===== src/rtl/alu_exec_unit.sv =====
// -----------------------------------------------------------------------------
// alu_exec_unit
//   Execute stage that follows the ALU control decoder. Logic and arithmetic ops
//   complete in one clock. Shift ops (SLL/SRL/SRA) run iteratively, one bit per
//   clock. Valid/ready handshakes on both sides let a running shift stall the
//   upstream pipeline, and let a slow consumer hold the result.
//
// Ports
//   clk, rst_n          clock (rising edge), asynchronous active-low reset
//   in_valid/in_ready   request handshake; inputs are sampled only on accept
//   alu_control[3:0]    op code from the decoder
//   operand_a/operand_b operands (operand_a is the value shifted by shift ops)
//   shamt[SHAMT_W-1:0]  shift amount, used by shift ops only
//   out_valid/out_ready result handshake
//   result, zero, overflow, illegal_op   registered result and flags
// -----------------------------------------------------------------------------
module alu_exec_unit #(
    parameter int WIDTH   = 32,
    parameter int SHAMT_W = 5
) (
    input  logic               clk,
    input  logic               rst_n,
    input  logic               in_valid,
    output logic               in_ready,
    input  logic [3:0]         alu_control,
    input  logic [WIDTH-1:0]   operand_a,
    input  logic [WIDTH-1:0]   operand_b,
    input  logic [SHAMT_W-1:0] shamt,
    output logic               out_valid,
    input  logic               out_ready,
    output logic [WIDTH-1:0]   result,
    output logic               zero,
    output logic               overflow,
    output logic               illegal_op
);

    localparam logic [3:0] OP_AND = 4'b0000;
    localparam logic [3:0] OP_OR  = 4'b0001;
    localparam logic [3:0] OP_ADD = 4'b0010;
    localparam logic [3:0] OP_XOR = 4'b0011;
    localparam logic [3:0] OP_SUB = 4'b0110;
    localparam logic [3:0] OP_SLT = 4'b0111;
    localparam logic [3:0] OP_SLL = 4'b1000;
    localparam logic [3:0] OP_SRL = 4'b1001;
    localparam logic [3:0] OP_SRA = 4'b1010;

    typedef enum logic {
        S_IDLE  = 1'b0,
        S_SHIFT = 1'b1
    } state_t;

    state_t             state_reg, state_next;
    logic               out_valid_reg, out_valid_next;
    logic [WIDTH-1:0]   result_reg, result_next;
    logic               zero_reg, zero_next;
    logic               overflow_reg, overflow_next;
    logic               illegal_reg, illegal_next;
    logic [WIDTH-1:0]   shift_reg, shift_next;
    logic [SHAMT_W-1:0] count_reg, count_next;
    logic               left_reg, left_next;
    logic               arith_reg, arith_next;

    logic               accept;
    logic               is_shift;
    logic               start_shift;
    logic [WIDTH-1:0]   sum;
    logic [WIDTH-1:0]   diff;
    logic [WIDTH-1:0]   alu_res;
    logic               alu_ovf;
    logic               alu_ill;
    logic [WIDTH-1:0]   shl_step;
    logic [WIDTH-1:0]   shr_step;
    logic [WIDTH-1:0]   shift_step;
    logic               fill_bit;

    assign in_ready    = (state_reg == S_IDLE) && (!out_valid_reg || out_ready);
    assign accept      = in_valid && in_ready;
    assign is_shift    = (alu_control == OP_SLL) || (alu_control == OP_SRL) ||
                         (alu_control == OP_SRA);
    // A zero-length shift completes like any single-cycle op.
    assign start_shift = is_shift && (shamt != '0);

    assign sum  = operand_a + operand_b;
    assign diff = operand_a - operand_b;

    // One-bit shift network for the iterative shifter. Right shifts fill the
    // MSB with the latched sign for SRA and with zero for SRL.
    assign fill_bit = arith_reg & shift_reg[WIDTH-1];

    genvar gi;
    generate
        for (gi = 0; gi < WIDTH; gi++) begin : g_step
            if (gi == 0) begin : g_lsb
                assign shl_step[gi] = 1'b0;
            end else begin : g_lmid
                assign shl_step[gi] = shift_reg[gi-1];
            end
            if (gi == WIDTH-1) begin : g_msb
                assign shr_step[gi] = fill_bit;
            end else begin : g_rmid
                assign shr_step[gi] = shift_reg[gi+1];
            end
        end
    endgenerate

    assign shift_step = left_reg ? shl_step : shr_step;

    // Single-cycle result. Shift codes land here only when shamt==0, in which
    // case operand_a passes through unchanged.
    always_comb begin
        alu_res = '0;
        alu_ovf = 1'b0;
        alu_ill = 1'b0;
        case (alu_control)
            OP_AND: alu_res = operand_a & operand_b;
            OP_OR:  alu_res = operand_a | operand_b;
            OP_XOR: alu_res = operand_a ^ operand_b;
            OP_ADD: begin
                alu_res = sum;
                alu_ovf = (operand_a[WIDTH-1] == operand_b[WIDTH-1]) &&
                          (sum[WIDTH-1] != operand_a[WIDTH-1]);
            end
            OP_SUB: begin
                alu_res = diff;
                alu_ovf = (operand_a[WIDTH-1] != operand_b[WIDTH-1]) &&
                          (diff[WIDTH-1] != operand_a[WIDTH-1]);
            end
            // Direct signed compare, so it stays correct when a-b overflows.
            OP_SLT: alu_res = {{(WIDTH-1){1'b0}},
                               ($signed(operand_a) < $signed(operand_b))};
            OP_SLL, OP_SRL, OP_SRA: alu_res = operand_a;
            default: alu_ill = 1'b1;
        endcase
    end

    // State register and datapath registers.
    always_ff @(posedge clk or negedge rst_n) begin
        if (!rst_n) begin
            state_reg     <= S_IDLE;
            out_valid_reg <= 1'b0;
            result_reg    <= '0;
            zero_reg      <= 1'b0;
            overflow_reg  <= 1'b0;
            illegal_reg   <= 1'b0;
            shift_reg     <= '0;
            count_reg     <= '0;
            left_reg      <= 1'b0;
            arith_reg     <= 1'b0;
        end else begin
            state_reg     <= state_next;
            out_valid_reg <= out_valid_next;
            result_reg    <= result_next;
            zero_reg      <= zero_next;
            overflow_reg  <= overflow_next;
            illegal_reg   <= illegal_next;
            shift_reg     <= shift_next;
            count_reg     <= count_next;
            left_reg      <= left_next;
            arith_reg     <= arith_next;
        end
    end

    // Next-state logic.
    always_comb begin
        state_next = state_reg;
        case (state_reg)
            S_IDLE:  if (accept && start_shift) state_next = S_SHIFT;
            S_SHIFT: if (count_reg == SHAMT_W'(1)) state_next = S_IDLE;
            default: state_next = S_IDLE;
        endcase
    end

    // Output / datapath next values. Result and flags change only on an
    // accept or at shift completion, so they hold while out_valid && !out_ready.
    always_comb begin
        out_valid_next = out_valid_reg && !out_ready;
        result_next    = result_reg;
        zero_next      = zero_reg;
        overflow_next  = overflow_reg;
        illegal_next   = illegal_reg;
        shift_next     = shift_reg;
        count_next     = count_reg;
        left_next      = left_reg;
        arith_next     = arith_reg;
        case (state_reg)
            S_IDLE: begin
                if (accept) begin
                    if (start_shift) begin
                        shift_next     = operand_a;
                        count_next     = shamt;
                        left_next      = (alu_control == OP_SLL);
                        arith_next     = (alu_control == OP_SRA);
                        out_valid_next = 1'b0;
                    end else begin
                        result_next    = alu_res;
                        zero_next      = (alu_res == '0);
                        overflow_next  = alu_ovf;
                        illegal_next   = alu_ill;
                        out_valid_next = 1'b1;
                    end
                end
            end
            S_SHIFT: begin
                shift_next = shift_step;
                count_next = count_reg - SHAMT_W'(1);
                if (count_reg == SHAMT_W'(1)) begin
                    result_next    = shift_step;
                    zero_next      = (shift_step == '0);
                    overflow_next  = 1'b0;
                    illegal_next   = 1'b0;
                    out_valid_next = 1'b1;
                end
            end
            default: ;
        endcase
    end

    assign out_valid  = out_valid_reg;
    assign result     = result_reg;
    assign zero       = zero_reg;
    assign overflow   = overflow_reg;
    assign illegal_op = illegal_reg;

endmodule


===== config.mk =====
export PLATFORM = ihp-sg13g2
export DESIGN_NAME = alu_exec_unit
export DESIGN_NICKNAME = d
export VERILOG_FILES = /design/src/rtl/alu_exec_unit.sv
export SDC_FILE = /design/constraint.sdc
export NUM_CORES = 1
export LEC_CHECK = 0
export BUFFER_PORTS_ARGS = -buffer_cell sg13g2_buf_1
export CORE_AREA = 22 22 267 197
export DETAILED_ROUTE_END_ITERATION = 10
export DIE_AREA = 0 0 289 219
export HOLD_SLACK_MARGIN = 0.1
export PLACE_DENSITY = 0.57
export SYNTH_ARGS = -nofsm -noshare
export SYNTH_HDL_FRONTEND = slang
export SYNTH_SLANG_ARGS = --single-unit

===== constraint.sdc =====
create_clock -name clk -period 4.9 [get_ports clk]
set_clock_uncertainty 0.2 [all_clocks]
set_input_delay 0.98 -clock clk [delete_from_list [all_inputs] [get_ports clk]]
set_output_delay 0.98 -clock clk [all_outputs]
set_load 0.02 [all_outputs]

===== ihp-sg13g2_excerpts/config.mk =====
# From ihp-sg13g2/config.mk (excerpt)
# A value set with ?= is a default, which the design's own settings replace.
export DONT_USE_CELLS += \
sg13g2_lgcp_1 \
sg13g2_sighold \
sg13g2_slgcp_1 \
sg13g2_dfrbp_2
export MIN_ROUTING_LAYER    ?= Metal2
export MAX_ROUTING_LAYER    ?= Metal5

===== ihp-sg13g2_excerpts/tech.lef =====
# From ihp-sg13g2/lef/sg13g2_tech.lef (excerpt)
LAYER Metal2
  TYPE ROUTING ;
  DIRECTION VERTICAL ;
  PITCH 0.48 ;
  WIDTH 0.20 ;
END Metal2
LAYER Metal3
  TYPE ROUTING ;
  DIRECTION HORIZONTAL ;
  PITCH 0.42 ;
  WIDTH 0.20 ;
END Metal3
LAYER Metal4
  TYPE ROUTING ;
  DIRECTION VERTICAL ;
  PITCH 0.48 ;
  WIDTH 0.20 ;
END Metal4
LAYER Metal5
  TYPE ROUTING ;
  DIRECTION HORIZONTAL ;
  PITCH 0.42 ;
  WIDTH 0.20 ;
END Metal5
# From ihp-sg13g2/lef/sg13g2_stdcell.lef (excerpt)
SITE CoreSite
  CLASS CORE ;
  SIZE 0.48 BY 3.78 ;
END CoreSite

===== ihp-sg13g2_excerpts/setRC.tcl =====
# From ihp-sg13g2/setRC.tcl (excerpt)
# Resistance in kohm and capacitance in pF, per um of wire. Final timing uses extracted values instead.
set_layer_rc -layer Metal2 -resistance 2.53519E-03 -capacitance 1.69121E-04
set_layer_rc -layer Metal3 -resistance 1.54329E-03 -capacitance 1.82832E-04
set_layer_rc -layer Metal4 -resistance 6.31424E-04 -capacitance 1.66454E-04
set_layer_rc -layer Metal5 -resistance 6.84051E-04 -capacitance 8.57431E-05
set_wire_rc -signal -resistance 2.07259E-03 -capacitance 1.73072E-04
set_wire_rc -clock -resistance 2.48603E-03 -capacitance 1.44812E-04

===== ihp-sg13g2_excerpts/cells.lib =====
/* An excerpt, not the whole library; the values are those that the flow read. Cells: for some kinds
   of gate, the type with the most total area after synthesis (run 1). Some cells of the worst setup
   path after layout (run 1) are included. Delay tables are given for some arcs of that path, cut to
   the rows and columns near its slews and loads. Of an arc's conditions, only those that set its
   delay on the path are kept. Other cells, attributes and tables are omitted. */
/* ihp-sg13g2/lib/sg13g2_stdcell_typ_1p20V_25C.lib */
library (sg13g2_stdcell_typ_1p20V_25C) {
  delay_model : table_lookup;
  capacitive_load_unit (1,pf);
  leakage_power_unit : "1pW";
  time_unit : "1ns";
  voltage_unit : "1V";
  nom_temperature : 25;
  nom_voltage : 1.2;
  operating_conditions (sg13g2_stdcell_typ_1p20V_25C) {
    process : 1;
    temperature : 25;
    voltage : 1.2;
  }
  lu_table_template (TIMING_DELAY_7x7ds1) {
    variable_1 : input_net_transition;
    variable_2 : total_output_net_capacitance;
  }
  cell (sg13g2_a221oi_1) {
    area : 14.5152;
    pin (Y) {
      direction : "output";
      function : "!((A1*A2)+(B1*B2)+C1)";
      timing () {
        related_pin : "B1";
        timing_sense : negative_unate;
        timing_type : combinational;
        when : "(A1 * !A2 * B2 * !C1)";
        cell_rise (TIMING_DELAY_7x7ds1) {
          index_1 ("0.0186, 0.0966, 0.174, 0.3294");
          index_2 ("0.001, 0.0234");
          values ( \
            "0.0954356, 0.296232", \
            "0.122105, 0.32595", \
            "0.141586, 0.351917", \
            "0.169938, 0.40228" \
          );
        }
      }
    }
    pin (A1) {
      direction : "input";
      capacitance : 0.00296655;
    }
    pin (A2) {
      direction : "input";
      capacitance : 0.00300247;
    }
    pin (B1) {
      direction : "input";
      capacitance : 0.00292453;
    }
    pin (B2) {
      direction : "input";
      capacitance : 0.00302059;
    }
    pin (C1) {
      direction : "input";
      capacitance : 0.0028559;
    }
  }
  cell (sg13g2_buf_1) {
    area : 7.2576;
    pin (X) {
      direction : "output";
      function : "A";
      timing () {
        related_pin : "A";
        timing_sense : positive_unate;
        timing_type : combinational;
        cell_rise (TIMING_DELAY_7x7ds1) {
          index_1 ("0.0186, 0.0966, 0.174");
          index_2 ("0.001, 0.0234, 0.039, 0.0648");
          values ( \
            "0.0497009, 0.115315, 0.158891, 0.230819", \
            "0.0829743, 0.149228, 0.192875, 0.26469", \
            "0.103788, 0.170779, 0.214343, 0.286279" \
          );
        }
      }
    }
    pin (A) {
      direction : "input";
      capacitance : 0.00226339;
    }
  }
  cell (sg13g2_dfrbpq_1) {
    area : 48.9888;
    cell_leakage_power : 510.516;
    pin (Q) {
      direction : "output";
      function : "IQ";
    }
    pin (CLK) {
      direction : "input";
      capacitance : 0.00276968;
    }
    pin (D) {
      direction : "input";
      capacitance : 0.00141962;
    }
    pin (RESET_B) {
      direction : "input";
      capacitance : 0.00508666;
    }
    ff (IQ,IQN) {
      clear : "RESET_B'";
      clocked_on : "CLK";
      next_state : "D";
    }
  }
  cell (sg13g2_mux2_1) {
    area : 18.144;
    cell_leakage_power : 246.339;
    pin (X) {
      direction : "output";
      function : "(!S*A0)+(S*A1)";
    }
    pin (A0) {
      direction : "input";
      capacitance : 0.00278055;
    }
    pin (A1) {
      direction : "input";
      capacitance : 0.00288461;
    }
    pin (S) {
      direction : "input";
      capacitance : 0.00505031;
    }
  }
  cell (sg13g2_nand2_1) {
    area : 7.2576;
    cell_leakage_power : 81.2456;
    pin (Y) {
      direction : "output";
      function : "!(A*B)";
    }
    pin (A) {
      direction : "input";
      capacitance : 0.00288593;
    }
    pin (B) {
      direction : "input";
      capacitance : 0.00297812;
    }
  }
  cell (sg13g2_nand4_1) {
    area : 10.8864;
    pin (Y) {
      direction : "output";
      function : "!(A*B*C*D)";
      timing () {
        related_pin : "A";
        timing_sense : negative_unate;
        timing_type : combinational;
        cell_fall (TIMING_DELAY_7x7ds1) {
          index_1 ("0.0966, 0.174, 0.3294");
          index_2 ("0.001, 0.0234");
          values ( \
            "0.0832838, 0.269501", \
            "0.101703, 0.302745", \
            "0.128065, 0.362824" \
          );
        }
      }
      timing () {
        related_pin : "C";
        timing_sense : negative_unate;
        timing_type : combinational;
        cell_fall (TIMING_DELAY_7x7ds1) {
          index_1 ("0.0186, 0.0966, 0.174, 0.3294");
          index_2 ("0.001, 0.0234, 0.039");
          values ( \
            "0.0791897, 0.257114, 0.379621", \
            "0.10484, 0.287102, 0.410026", \
            "0.122763, 0.31317, 0.436788", \
            "0.149237, 0.359991, 0.487556" \
          );
        }
      }
    }
    pin (A) {
      direction : "input";
      capacitance : 0.00287103;
    }
    pin (B) {
      direction : "input";
      capacitance : 0.00301034;
    }
    pin (C) {
      direction : "input";
      capacitance : 0.00302907;
    }
    pin (D) {
      direction : "input";
      capacitance : 0.00299934;
    }
  }
  cell (sg13g2_nor2_1) {
    area : 7.2576;
    cell_leakage_power : 82.9235;
    pin (Y) {
      direction : "output";
      function : "!(A+B)";
    }
    pin (A) {
      direction : "input";
      capacitance : 0.00304068;
    }
    pin (B) {
      direction : "input";
      capacitance : 0.00291906;
    }
  }
  cell (sg13g2_nor4_2) {
    area : 21.7728;
    pin (Y) {
      direction : "output";
      function : "!(A+B+C+D)";
      timing () {
        related_pin : "C";
        timing_sense : negative_unate;
        timing_type : combinational;
        cell_rise (TIMING_DELAY_7x7ds1) {
          index_1 ("0.0966, 0.174");
          index_2 ("0.001, 0.0468");
          values ( \
            "0.115165, 0.392629", \
            "0.13108, 0.416917" \
          );
        }
      }
    }
    pin (A) {
      direction : "input";
      capacitance : 0.00575888;
    }
    pin (B) {
      direction : "input";
      capacitance : 0.00571716;
    }
    pin (C) {
      direction : "input";
      capacitance : 0.00567206;
    }
    pin (D) {
      direction : "input";
      capacitance : 0.00553397;
    }
  }
  cell (sg13g2_o21ai_1) {
    area : 9.072;
    cell_leakage_power : 126.64;
    pin (Y) {
      direction : "output";
      function : "!((A1+A2)*B1)";
      timing () {
        related_pin : "A1";
        timing_sense : negative_unate;
        timing_type : combinational;
        cell_rise (TIMING_DELAY_7x7ds1) {
          index_1 ("0.0966, 0.174, 0.3294");
          index_2 ("0.001, 0.0234");
          values ( \
            "0.0953483, 0.256032", \
            "0.113884, 0.283765", \
            "0.14018, 0.334521" \
          );
        }
      }
    }
    pin (A1) {
      direction : "input";
      capacitance : 0.00337155;
    }
    pin (A2) {
      direction : "input";
      capacitance : 0.0033406;
    }
    pin (B1) {
      direction : "input";
      capacitance : 0.00320963;
    }
  }
  cell (sg13g2_or2_1) {
    area : 9.072;
    pin (X) {
      direction : "output";
      function : "(A+B)";
      timing () {
        related_pin : "B";
        timing_sense : positive_unate;
        timing_type : combinational;
        cell_rise (TIMING_DELAY_7x7ds1) {
          index_1 ("0.0966, 0.174, 0.3294");
          index_2 ("0.0234, 0.039, 0.0648");
          values ( \
            "0.152687, 0.196159, 0.267878", \
            "0.174958, 0.218268, 0.289655", \
            "0.208057, 0.251153, 0.322367" \
          );
        }
      }
    }
    pin (A) {
      direction : "input";
      capacitance : 0.00246875;
    }
    pin (B) {
      direction : "input";
      capacitance : 0.00229712;
    }
  }
}

Cells and area after synthesis (run 1), for the excerpt's cell types
{"cell_type": "dfrbpq_1", "n": 76, "area_um2": 3723.1}
{"cell_type": "mux2_1", "n": 80, "area_um2": 1451.5}
{"cell_type": "nand2_1", "n": 179, "area_um2": 1299.1}
{"cell_type": "o21ai_1", "n": 137, "area_um2": 1242.9}
{"cell_type": "nor2_1", "n": 137, "area_um2": 994.3}
{"cell_type": "buf_1", "n": 105, "area_um2": 762.0}
{"cell_type": "a221oi_1", "n": 49, "area_um2": 711.2}
{"cell_type": "nand4_1", "n": 30, "area_um2": 326.6}
{"cell_type": "or2_1", "n": 23, "area_um2": 208.7}
{"cell_type": "nor4_2", "n": 3, "area_um2": 65.3}
{"cell_type": "other types (25)", "n": 562, "area_um2": 5816.4}
{"cell_type": "all cells", "n": 1381, "area_um2": 16601.2}

Cell delays on the worst setup path of the routed design (run 1)
Loads are pin plus wire capacitance. Wire resistance can move a delay away from a plain table lookup.
{"block": "layout_path_start", "path_type": "input port to flip-flop", "input_arrival_ns": 0.9800}
{"cell_type": "buf_1", "pins": "A->X", "edges": "rise->rise", "input_wire_delay_ns": 0.0000, "in_slew_ns": 0.0001, "fanout": 3, "load_pF": 0.0132, "cell_delay_ns": 0.0772}
{"cell_type": "buf_1", "pins": "A->X", "edges": "rise->rise", "input_wire_delay_ns": 0.0000, "in_slew_ns": 0.0611, "fanout": 8, "load_pF": 0.0398, "cell_delay_ns": 0.1794}
{"cell_type": "nand3_1", "pins": "B->Y", "edges": "rise->fall", "input_wire_delay_ns": 0.0003, "in_slew_ns": 0.1675, "fanout": 4, "load_pF": 0.0211, "cell_delay_ns": 0.2354}
{"cell_type": "a221oi_1", "pins": "B1->Y", "edges": "fall->rise", "input_wire_delay_ns": 0.0004, "in_slew_ns": 0.2040, "fanout": 2, "load_pF": 0.0083, "cell_delay_ns": 0.2172}
{"cell_type": "a22oi_1", "pins": "B1->Y", "edges": "rise->fall", "input_wire_delay_ns": 0.0001, "in_slew_ns": 0.1690, "fanout": 4, "load_pF": 0.0307, "cell_delay_ns": 0.2306}
{"cell_type": "o21ai_1", "pins": "A1->Y", "edges": "fall->rise", "input_wire_delay_ns": 0.0007, "in_slew_ns": 0.2082, "fanout": 3, "load_pF": 0.0138, "cell_delay_ns": 0.2201}
{"cell_type": "or2_1", "pins": "B->X", "edges": "rise->rise", "input_wire_delay_ns": 0.0001, "in_slew_ns": 0.1788, "fanout": 5, "load_pF": 0.0261, "cell_delay_ns": 0.1834}
{"cell_type": "a221oi_1", "pins": "B2->Y", "edges": "rise->fall", "input_wire_delay_ns": 0.0002, "in_slew_ns": 0.1126, "fanout": 6, "load_pF": 0.0303, "cell_delay_ns": 0.2173}
{"cell_type": "o21ai_1", "pins": "A1->Y", "edges": "fall->rise", "input_wire_delay_ns": 0.0008, "in_slew_ns": 0.2324, "fanout": 2, "load_pF": 0.0101, "cell_delay_ns": 0.1966}
{"cell_type": "nand3_1", "pins": "B->Y", "edges": "rise->fall", "input_wire_delay_ns": 0.0001, "in_slew_ns": 0.1481, "fanout": 1, "load_pF": 0.0056, "cell_delay_ns": 0.1219}
{"cell_type": "a221oi_1", "pins": "B1->Y", "edges": "fall->rise", "input_wire_delay_ns": 0.0001, "in_slew_ns": 0.0856, "fanout": 2, "load_pF": 0.0171, "cell_delay_ns": 0.2641}
{"cell_type": "nand4_1", "pins": "A->Y", "edges": "rise->fall", "input_wire_delay_ns": 0.0002, "in_slew_ns": 0.2695, "fanout": 1, "load_pF": 0.0096, "cell_delay_ns": 0.2031}
{"cell_type": "nor4_2", "pins": "C->Y", "edges": "fall->rise", "input_wire_delay_ns": 0.0001, "in_slew_ns": 0.1691, "fanout": 1, "load_pF": 0.0096, "cell_delay_ns": 0.1837}
{"cell_type": "nand4_1", "pins": "C->Y", "edges": "rise->fall", "input_wire_delay_ns": 0.0001, "in_slew_ns": 0.1509, "fanout": 1, "load_pF": 0.0065, "cell_delay_ns": 0.1638}
{"cell_type": "nor4_2", "pins": "C->Y", "edges": "fall->rise", "input_wire_delay_ns": 0.0001, "in_slew_ns": 0.1420, "fanout": 1, "load_pF": 0.0087, "cell_delay_ns": 0.1721}
{"cell_type": "nand4_1", "pins": "D->Y", "edges": "rise->fall", "input_wire_delay_ns": 0.0001, "in_slew_ns": 0.1416, "fanout": 1, "load_pF": 0.0041, "cell_delay_ns": 0.1443}
{"cell_type": "o21ai_1", "pins": "A2->Y", "edges": "fall->rise", "input_wire_delay_ns": 0.0000, "in_slew_ns": 0.1064, "fanout": 1, "load_pF": 0.0016, "cell_delay_ns": 0.0952}
{"block": "layout_capture", "arrival_ns": 4.0889, "required_time_ns": 4.8623, "slack_ns": 0.7734}

==> flow_metrics.py, run 1 <==
metrics = {
    "outcome": {
        "run_status": "finished, violations left",
        "violations": "max-fanout violations",
    },
    "synthesis": {
        "ys.flop_type": "sg13g2_dfrbpq_1",
        "synth-seq-area-share": 0.224,
        "average_instance_area_after_synthesis_um2": 12.0,
        "most_common_cell_in_the_synthesized_netlist": "sg13g2_nand2_1",
        "synthCells": 1381,
        "netlist_top_cells_area": "sg13g2_dfrbpq_1 (22%), sg13g2_mux2_1 (8.7%), sg13g2_nand2_1 (7.8%), sg13g2_o21ai_1 (7.5%), sg13g2_nor2_1 (6.0%)",
        "netlist_area_um2": 16600,
        "synth.top_cell.area_share": 0.224,
        "ys_ff_latch": 76,
        "yosysUniqueCellTypes": 35,
        "commonest_cells_in_the_netlist": "sg13g2_nand2_1 (179), sg13g2_nor2_1 (137), sg13g2_o21ai_1 (137)",
        "synthesis.nets": 1458,
        "yosys_warnings": 1,
        "synth_largest_area_cell": "sg13g2_dfrbpq_1",
    },
    "grt": {
        "globalRoutemetal2Util": 0.202,
        "globalRoutemetal3Util": 0.191,
        "grt_max_degree": 17,
        "grt_antenna_before_repair": 0,
        "grt_first_pass_wirelength_um": 72700,
        "grt_util_all_layers": 0.0987,
        "grt_pass1_vias": 10396,
        "grt_overflow_total": 0,
        "globalRoutemetal4Util": 0.000482,
        "global_route.peak_usage_layer": "Metal2",
    },
    "die": {
        "count_of_pins_on_the_block_boundary": 114,
        "initial_cell_density_of_the_core": 0.390,
        "placement_rows": 46,
        "die_x_um": 289,
        "core_area_um2": 42600,
        "die-area_um2": 63300,
        "well_tap_count": 0,
        "die_span_in_y_um": 219,
    },
    "setup_path": {
        "timing.critical_path.to_type": "flip-flop",
        "critical_path.startpoint_type": "input port",
        "cp_data_arrival_time_ps": 4090,
        "crit_path_top_delay_cell": "sg13g2_a221oi_1",
        "worstPathBufferInverterCount": 2,
        "worstPathCellList": "buf_1 > buf_1 > nand3_1 > a221oi_1 > a22oi_1 > o21ai_1 > or2_1 > a221oi_1 > o21ai_1 > nand3_1 > a221oi_1 > nand4_1 > nor4_2 > nand4_1 > nor4_2 > nand4_1 > o21ai_1",
        "path_max_fanout": 8,
        "critical_path_required_ps": 4860,
        "path_class": "in -> reg",
        "critPathMaxStageDelay_ps": 260,
        "cell_family_with_the_largest_share_of_critical_path_delay": "compound AO/OA/AOI/OAI gates",
    },
    "route": {
        "viasPerCell": 6.85,
        "drtAntennaViolNets": 0,
        "detail_route.wl_per_cell_um": 32.1,
        "drt-pass1-iter-count": 5,
        "drc_errors": 0,
        "wirelength_um": 48500,
        "num_vias": 10333,
        "initialDrtViolationCount": 577,
    },
    "timing": {
        "drv_fanout": 1,
        "slew_headroom": 0.762,
        "max_slew.worst_pin.slew_ps": 596,
        "fin_crit_sh": 0.842,
        "setup_tns_ps": 0,
        "fmax_mhz": 242,
        "timing.final.max_slew_violations": 0,
        "hold_violations": 0,
        "grt_setup_unrepaired": "no",
        "period_needed_ps": 4130,
        "fin_ws_ps": 773,
        "final.hold.worst_slack_ps": 96.0,
        "finalSetupViolCount": 0,
    },
    "layout": {
        "layoutNonFillerInstCount": 1508,
        "finalNetCount": 1583,
        "antenna_diodes": 0,
        "multiInputGateArea_um2": 11300,
        "drive_above_1_share": 0.0212,
        "fillers": 2800,
        "register_area_um2": 3720,
        "final_util": 0.421,
        "area_growth_syn_to_layout_pct": 7.90,
        "final_area_um2": 17900,
    },
    "clock_tree": {
        "cts.sink_count": 76,
        "clk_path_buf_depth": 2,
        "cts_inserted_buffers": 17,
        "cts-htree-levels": 4,
        "tritoncts": "built",
        "clock_latency_ps": 300,
        "path_clk_slew_ps": 30,
        "cts-resized-gates": 0,
        "cts.root.buffer_cell": "sg13g2_buf_8",
    },
    "place": {
        "finalWeightedCongestion": 0.536,
        "dpl_worst_slack_ps": 609,
        "place.detailed.hpwl_um": 40400,
        "place.detailed.instances": 1486,
        "placed_cell_area_um2": 17100,
        "port-buffer-count": 113,
    },
    "power_and_ir_drop": {
        "leakage_nw": 1600,
        "totalPowerFinal_mw": 3.21,
        "p_per_area_nw_per_um2": 179,
        "irDropWorstVdd_mv": 3.13,
    },
    "flow_run": {
        "drv.max_cap_violation_count": 0,
    },
    "worst_hold_path": {
        "timing.hold.worst.class": "reg -> reg",
    },
}
cell usage in the layout (no fill, tap or decap), types with 30 or more instances in the layout:
cell type,instances
sg13g2_nand4_1,30
sg13g2_a221oi_1,49
sg13g2_mux2_1,80
sg13g2_nor2_1,137
sg13g2_a21oi_1,101
sg13g2_dfrbpq_1,76
sg13g2_buf_1,240
sg13g2_a22oi_1,64
sg13g2_o21ai_1,137
sg13g2_nor3_1,50
sg13g2_nand3_1,39
sg13g2_xnor2_1,33
sg13g2_inv_1,62
sg13g2_nand2_1,179
cell families (layout without fill, tap and decap cells):
family / count (synthesis) / in the layout / share of synthesized area
and+or+nand+nor: 604 / 604 / 0.317
AOI/OAI and AO/OA: 372 / 372 / 0.231
buffers and inverters: 196 / 323 / 0.0939
muxes: 80 / 80 / 0.0874
DFF: 76 / 76 / 0.224
xor gates and xnor gates: 53 / 53 / 0.0463
cell type report:
cell class | instances | area share
Multi-Input combinational cell | 1109 | 0.632
Clock buffer | 17 | 0.0418
Sequential cell | 76 | 0.208
Clock inverter | 4 | 0.00122
Inverter | 59 | 0.0180
Timing Repair Buffer | 243 | 0.0991
power breakdown:
part,internal (mW),switching [mW]
clock,0.490,0.206
combinational,0.475,0.738
sequential,1.19,0.101
metal layers:
metal	wire length, um	vias up
Metal4	1530	9
Metal2	20600	4874
Metal1	-	5186
Metal3	26200	264
Metal5	131	-
worst reg2reg max path: stages, from the launching register on:
cell and delay (ps):
sg13g2_dfrbpq_1 240, sg13g2_a21oi_1 110, sg13g2_nand2_1 130, sg13g2_nand2b_1 240
sg13g2_nand2_1 200, sg13g2_nand3b_1 160, sg13g2_or4_1 200, sg13g2_nor4_1 250
sg13g2_nand4_1 210, sg13g2_nor4_2 180, sg13g2_nand4_1 160, sg13g2_nor4_2 170
sg13g2_nand4_1 140, sg13g2_o21ai_1 100
timing repair:
item                                   4_1_cts  5_1_grt
setup buffers                                0        0
endpoints found under the hold margin        1        0
hold buffers                                 1        0
final timing paths:
path / startpoint / to / slack, ps / depth (start not counted)
setup / recovery: operand_b[1] / zero$_DFFE_PN0P_ / 770 / 17
hold / removal: shift_reg[10]$_DFFE_PN0P_ / shift_reg[10]$_DFFE_PN0P_ / 100 / 2
setup reg to reg: state_reg$_DFF_PN0_ / zero$_DFFE_PN0P_ / 2080 / 13
hold reg to reg: shift_reg[10]$_DFFE_PN0P_ / shift_reg[10]$_DFFE_PN0P_ / 100 / 2
max in group asynchronous: rst_n / result[31]$_DFFE_PN0P_ / 2820 / 5
min in group asynchronous: rst_n / result[5]$_DFFE_PN0P_ / 740 / 1
Power figures use the tool's default switching activity.
==> run 2, diff against run 1 <==
Clock period 4.9 ns to 3.8 ns, I/O delays scaled along.
==> flow_metrics.py, run 2 (same netlist as run 1, synthesis figures left out) <==
metrics = {
    "route": {
        "drt-pass1-iter-count": 6,
        "viasPerCell": 6.59,
        "num_vias": 10531,
        "wirelength_um": 49100,
        "drc_errors": 0,
        "drtAntennaViolNets": 0,
        "detail_route.wl_per_cell_um": 30.8,
        "initialDrtViolationCount": 615,
    },
    "setup_path": {
        "critPathMaxStageDelay_ps": 290,
        "path_class": "in -> reg",
        "worst_r2r_path_depth": 13,
        "timing.reg2reg.setup_slack_ps": 1210,
        "r2r-end": "zero$_DFFE_PN0P_",
        "cp_data_arrival_time_ps": 3560,
        "reg2reg_from": "count_reg[1]$_DFFE_PN0P_",
        "worstPathBufferInverterCount": 3,
        "cell_family_with_the_largest_share_of_critical_path_delay": "compound AO/OA/AOI/OAI gates",
        "critical_path_required_ps": 3760,
        "worstPathCellList": "buf_1 > inv_1 > a221oi_1 > a22oi_1 > o21ai_1 > or2_1 > a221oi_1 > buf_1 > o21ai_1 > nand3_1 > a221oi_1 > nand4_1 > nor4_2 > nand4_1 > nor4_2 > nand4_1 > o21ai_1",
        "crit_path_top_delay_cell": "sg13g2_a221oi_1",
        "critical_path.startpoint_type": "input port",
        "path_max_fanout": 7,
        "timing.critical_path.to_type": "flip-flop",
    },
    "timing": {
        "fin_crit_sh": 0.946,
        "drv_fanout": 1,
        "hold_violations": 0,
        "period_needed_ps": 3590,
        "fmax_mhz": 278,
        "slew_headroom": 0.846,
        "grt_setup_unrepaired": "no",
        "final.hold.worst_slack_ps": 100,
        "max_slew.worst_pin.slew_ps": 386,
        "setup_tns_ps": 0,
        "finalSetupViolCount": 0,
        "timing.final.max_slew_violations": 0,
    },
    "die": {
        "die_span_in_y_um": 219,
        "die-area_um2": 63300,
        "core_area_um2": 42600,
        "count_of_pins_on_the_block_boundary": 114,
        "placement_rows": 46,
        "die_x_um": 289,
        "well_tap_count": 0,
        "initial_cell_density_of_the_core": 0.390,
    },
    "power_and_ir_drop": {
        "irDropWorstVdd_mv": 6.92,
        "switchingPower_mw": 1.37,
        "power_frac_clock": 0.216,
        "combPwrFrac": 0.383,
        "leakage_nw": 1560,
        "p_per_area_nw_per_um2": 225,
        "switching_share_of_power": 0.327,
        "p_int_mw": 2.81,
        "p_seq_frac": 0.401,
    },
    "outcome": {
        "violations": "max-fanout violations",
        "run_status": "finished, violations left",
    },
    "clock_tree": {
        "cts_inserted_buffers": 17,
        "clk_path_buf_depth": 2,
        "cts.sink_count": 76,
        "path_clk_slew_ps": 30,
        "cts.root.buffer_cell": "sg13g2_buf_8",
        "clock_latency_ps": 300,
        "tritoncts": "built",
        "cts-htree-levels": 4,
    },
    "layout": {
        "most_used_cells_in_the_layout_excluding_fill_and_tap_cells": "sg13g2_buf_1 (314), sg13g2_nand2_1 (179), sg13g2_nor2_1 (137), sg13g2_o21ai_1 (137), sg13g2_a21oi_1 (101)",
        "layout_commonest_cell": "sg13g2_buf_1",
        "drive_above_1_share": 0.0288,
        "final_util": 0.437,
        "finalNetCount": 1672,
        "antenna_diodes": 0,
        "area_growth_syn_to_layout_pct": 12.0,
    },
    "place": {
        "place.detailed.hpwl_um": 41600,
        "port-buffer-count": 113,
        "finalWeightedCongestion": 0.542,
    },
    "worst_hold_path": {
        "worst_case_hold_path_end_point": "shift_reg[1]$_DFFE_PN0P_",
        "hp-start": "shift_reg[1]$_DFFE_PN0P_",
        "min_path_cells": 2,
        "timing.hold.worst.class": "reg -> reg",
    },
    "grt": {
        "grt_max_degree": 17,
        "grt_first_pass_wirelength_um": 74000,
        "grt_overflow_total": 0,
        "grt_util_all_layers": 0.100,
        "grt_pass1_vias": 10794,
        "grt_antenna_before_repair": 0,
    },
    "flow_run": {
        "drv.max_cap_violation_count": 0,
    },
}
run 2: cell count changes in the layout (fill, tap and decap cells not counted), sizes merged:
cell         change
buf             +88
dlygate4sd3      +1
run 2: layout make-up:
class / instances / area [um^2]
clock buffer: 17 / 749
clock inverter: 4 / 21.8
multi-input combinational: 1109 / 11300
timing repair buffer: 332 / 2460
fill: 2774 / 24000
inverter: 59 / 323
sequential: 76 / 3720
run 2: through the flow:
step	power [mW]	cells	instance area (um^2)	setup slack, ps
finish	4.18	1597	18600	206
floorplan	2.75	1381	16600	421
global placement	3.25	1574	17800	46.9
detailed placement	3.26	1574	17800	-17.0
CTS	4.17	1597	18600	290
global route	4.40	1597	18600	9.15
run 2: repair_timing:
action	4_1_cts	5_1_grt
resized for setup	0	0
hold endpoints to repair	2	0
setup buffers	0	0
hold buffers	2	0
run 2: worst max-delay path by stage:
stage	slack [ps]	cells past startpoint	start	endpoint
floorplan	420	19	operand_b[4]	zero$_DFFE_PN0P_
global placement	50	17	operand_a[4]	result[31]$_DFFE_PN0P_
detailed placement	-20	17	operand_a[4]	zero$_DFFE_PN0P_
CTS	290	17	operand_a[4]	zero$_DFFE_PN0P_
global route	9	17	operand_a[4]	zero$_DFFE_PN0P_
finish	210	17	operand_a[4]	zero$_DFFE_PN0P_
run 2: routing by layer:
layer | vias to the layer above | routed length [um] | global-route usage
Metal5 | - | 256 | 0.00145
Metal4 | 18 | 1170 | 0.00158
Metal3 | 240 | 26800 | 0.195
Metal2 | 4918 | 20900 | 0.202
Metal1 | 5355 | - | -
run 2: power by group through the flow:
stage	sequential, mW	clock (mW)	combinational, mW
2_1_floorplan	1.73	0	1.02
3_3_place_gp	1.68	0	1.56
3_5_place_dp	1.69	0	1.58
4_1_cts	1.68	0.909	1.59
5_1_grt	1.70	0.945	1.75
6_report	1.68	0.903	1.60
run 2: worst reg2reg max path: stages (launching register included):
cell and delay, ps:
sg13g2_dfrbpq_1 220, sg13g2_nor2_1 80, sg13g2_nand3_1 140, sg13g2_or2_1 210
sg13g2_nand2_1 100, sg13g2_nand3b_1 140, sg13g2_or4_1 220, sg13g2_nor4_1 210
sg13g2_nand4_1 190, sg13g2_nor4_2 180, sg13g2_nand4_1 190, sg13g2_nor4_2 150
sg13g2_nand4_1 140, sg13g2_o21ai_1 100
==> run 3, diff against run 2 <==
Settings changed: CORE_AREA 22 22 267 197 to 22 22 273 201, DIE_AREA 0 0 289 219 to 0 0 295 223, PLACE_DENSITY 0.57 to 0.55.
Clock period 3.8 ns to 4 ns, I/O delays scaled along.
==> flow_metrics.py, run 3 (same netlist as run 1, synthesis figures left out) <==
metrics = {
    "setup_path": {
        "cp_data_arrival_time_ps": 3590,
        "timing.critical_path.to_type": "flip-flop",
        "critPathMaxStageDelay_ps": 320,
        "critical_path.startpoint_type": "input port",
        "reg2reg_from": "state_reg$_DFF_PN0_",
        "worstPathCellList": "buf_1 > buf_1 > or2_1 > and2_1 > a221oi_1 > or4_1 > and4_1 > a221oi_1 > or4_1 > nand4_1 > nand3_1 > a221oi_1 > a21oi_1 > o21ai_1 > a21o_1 > nand4_1 > a21o_1",
        "cell_family_with_the_largest_share_of_critical_path_delay": "simple AND/OR/NAND/NOR gates",
        "timing.reg2reg.setup_slack_ps": 1330,
        "path_max_fanout": 8,
        "crit_path_top_delay_cell": "sg13g2_a221oi_1",
        "worstPathBufferInverterCount": 2,
        "r2r-end": "zero$_DFFE_PN0P_",
        "worst_r2r_path_depth": 13,
        "critical_path.most_common_cell": "sg13g2_a221oi_1",
        "critical_path_required_ps": 3970,
        "path_class": "in -> reg",
    },
    "die": {
        "placement_rows": 47,
        "die-area_um2": 65800,
        "initial_cell_density_of_the_core": 0.373,
        "die_span_in_y_um": 223,
        "well_tap_count": 0,
        "core_area_um2": 44500,
        "die_x_um": 295,
        "count_of_pins_on_the_block_boundary": 114,
    },
    "power_and_ir_drop": {
        "p_per_area_nw_per_um2": 217,
        "p_int_mw": 2.66,
        "power_frac_clock": 0.217,
        "switching_share_of_power": 0.327,
        "leakage_nw": 1700,
        "p_seq_frac": 0.402,
        "switchingPower_mw": 1.29,
        "irDropWorstVdd_mv": 10.7,
        "combPwrFrac": 0.380,
    },
    "layout": {
        "drive_above_1_share": 0.0225,
        "finalNetCount": 1630,
        "final_util": 0.410,
        "fillers": 2954,
        "most_used_cells_in_the_layout_excluding_fill_and_tap_cells": "sg13g2_buf_1 (284), sg13g2_nand2_1 (179), sg13g2_nor2_1 (137), sg13g2_o21ai_1 (137), sg13g2_a21oi_1 (101)",
        "area_growth_syn_to_layout_pct": 9.99,
        "layout_commonest_cell": "sg13g2_buf_1",
        "antenna_diodes": 0,
    },
    "clock_tree": {
        "cts-htree-levels": 4,
        "clock_latency_ps": 300,
        "cts.root.buffer_cell": "sg13g2_buf_8",
        "number_of_buffers_added_for_setup_after_cts": 0,
        "cts_inserted_buffers": 17,
        "clk_path_buf_depth": 2,
        "cts-resized-gates": 0,
        "path_clk_slew_ps": 30,
        "cts.sink_count": 76,
        "tritoncts": "built",
    },
    "timing": {
        "max_slew.worst_pin.slew_ps": 443,
        "setup_tns_ps": 0,
        "drv_fanout": 1,
        "fin_crit_sh": 0.903,
        "fmax_mhz": 277,
        "finalSetupViolCount": 0,
        "slew_headroom": 0.823,
        "timing.final.max_slew_violations": 0,
        "grt_setup_unrepaired": "no",
        "fin_ws_ps": 386,
        "hold_violations": 0,
        "period_needed_ps": 3610,
    },
    "grt": {
        "grt_first_pass_wirelength_um": 73800,
        "grt_pass1_vias": 10633,
        "grt_util_all_layers": 0.0984,
        "grt_overflow_total": 0,
        "grt_max_degree": 17,
        "grt_antenna_before_repair": 0,
    },
    "route": {
        "drc_errors": 0,
        "drtAntennaViolNets": 0,
        "num_vias": 10462,
        "detail_route.wl_per_cell_um": 32.1,
        "viasPerCell": 6.73,
        "wirelength_um": 49900,
        "drt-pass1-iter-count": 4,
        "initialDrtViolationCount": 630,
    },
    "worst_hold_path": {
        "min_path_cells": 2,
        "hp-start": "overflow$_DFFE_PN0P_",
        "worst_case_hold_path_end_point": "overflow$_DFFE_PN0P_",
        "timing.hold.worst.class": "reg -> reg",
    },
    "place": {
        "place.detailed.hpwl_um": 42000,
        "port-buffer-count": 113,
        "dpl_worst_slack_ps": 142,
        "finalWeightedCongestion": 0.527,
    },
    "outcome": {
        "run_status": "finished, violations left",
        "violations": "max-fanout violations",
    },
    "flow_run": {
        "drv.max_cap_violation_count": 0,
    },
}
run 3: changes by cell type in the layout (fill, tap and decap cells not counted):
cell,previous run,this run
sg13g2_dlygate4sd3_1,2,1
sg13g2_buf_1,314,284
sg13g2_buf_2,15,5
sg13g2_buf_4,1,0
run 3: worst max-delay path by stage:
stage             startpoint                      to  depth (start not counted)
5_1_grt         operand_a[2]        zero$_DFFE_PN0P_                         18
2_1_floorplan   operand_b[4]        zero$_DFFE_PN0P_                         19
4_1_cts         operand_a[2]        zero$_DFFE_PN0P_                         18
6_report       operand_b[12]  result[31]$_DFFE_PN0P_                         17
3_5_place_dp    operand_a[2]        zero$_DFFE_PN0P_                         18
3_3_place_gp    operand_a[6]  result[31]$_DFFE_PN0P_                         17
run 3: layout make-up:
cell class | instances | area [um^2] | share of cell area
repair buffers | 290 | 2120 | 0.116
clock buffers | 17 | 749 | 0.0410
multi-input cells | 1109 | 11300 | 0.620
inverters | 59 | 323 | 0.0177
flip-flops and latches | 76 | 3720 | 0.204
clock inverters | 4 | 21.8 | 0.00119
run 3: per-stage QoR:
stage | area [um^2] | hold slack (ps) | total power [mW] | std cells
after detailed placement | 17500 | 92.4 | 3.09 | 1533
after floorplan | 16600 | 70.4 | 2.61 | 1381
after global routing | 18300 | 116 | 4.16 | 1555
after CTS | 18300 | 101 | 3.95 | 1555
after global placement | 17500 | 82.3 | 3.08 | 1533
final | 18300 | 95.9 | 3.96 | 1555
run 3: what timing repair did:
item,in CTS,in global routing
hold endpoints to repair,1,0
hold buffers,1,0
setup endpoints to repair,0,0
run 3: routing by layer:
| layer | track usage | up-vias | wire length, um |
|---|---|---|---|
| Metal1 | - | 5261 | - |
| Metal2 | 0.197 | 4916 | 21200 |
| Metal3 | 0.195 | 272 | 27200 |
| Metal4 | 0.000469 | 13 | 1310 |
| Metal5 | 0 | - | 122 |
run 3: tightest hold or removal path, delay by kind of cell, from the launching register on:
family	cells	cell delay, ps
AOI/OAI and AO/OA	1	40
and+or+nand+nor	1	40
DFF	1	180
run 3: power groups by stage:
stage	sequential, mW	combinational, mW	clock (mW)
6_report	1.59	1.50	0.859
3_3_place_gp	1.60	1.48	0
3_5_place_dp	1.60	1.48	0
2_1_floorplan	1.64	0.971	0
4_1_cts	1.59	1.49	0.865
5_1_grt	1.62	1.65	0.893
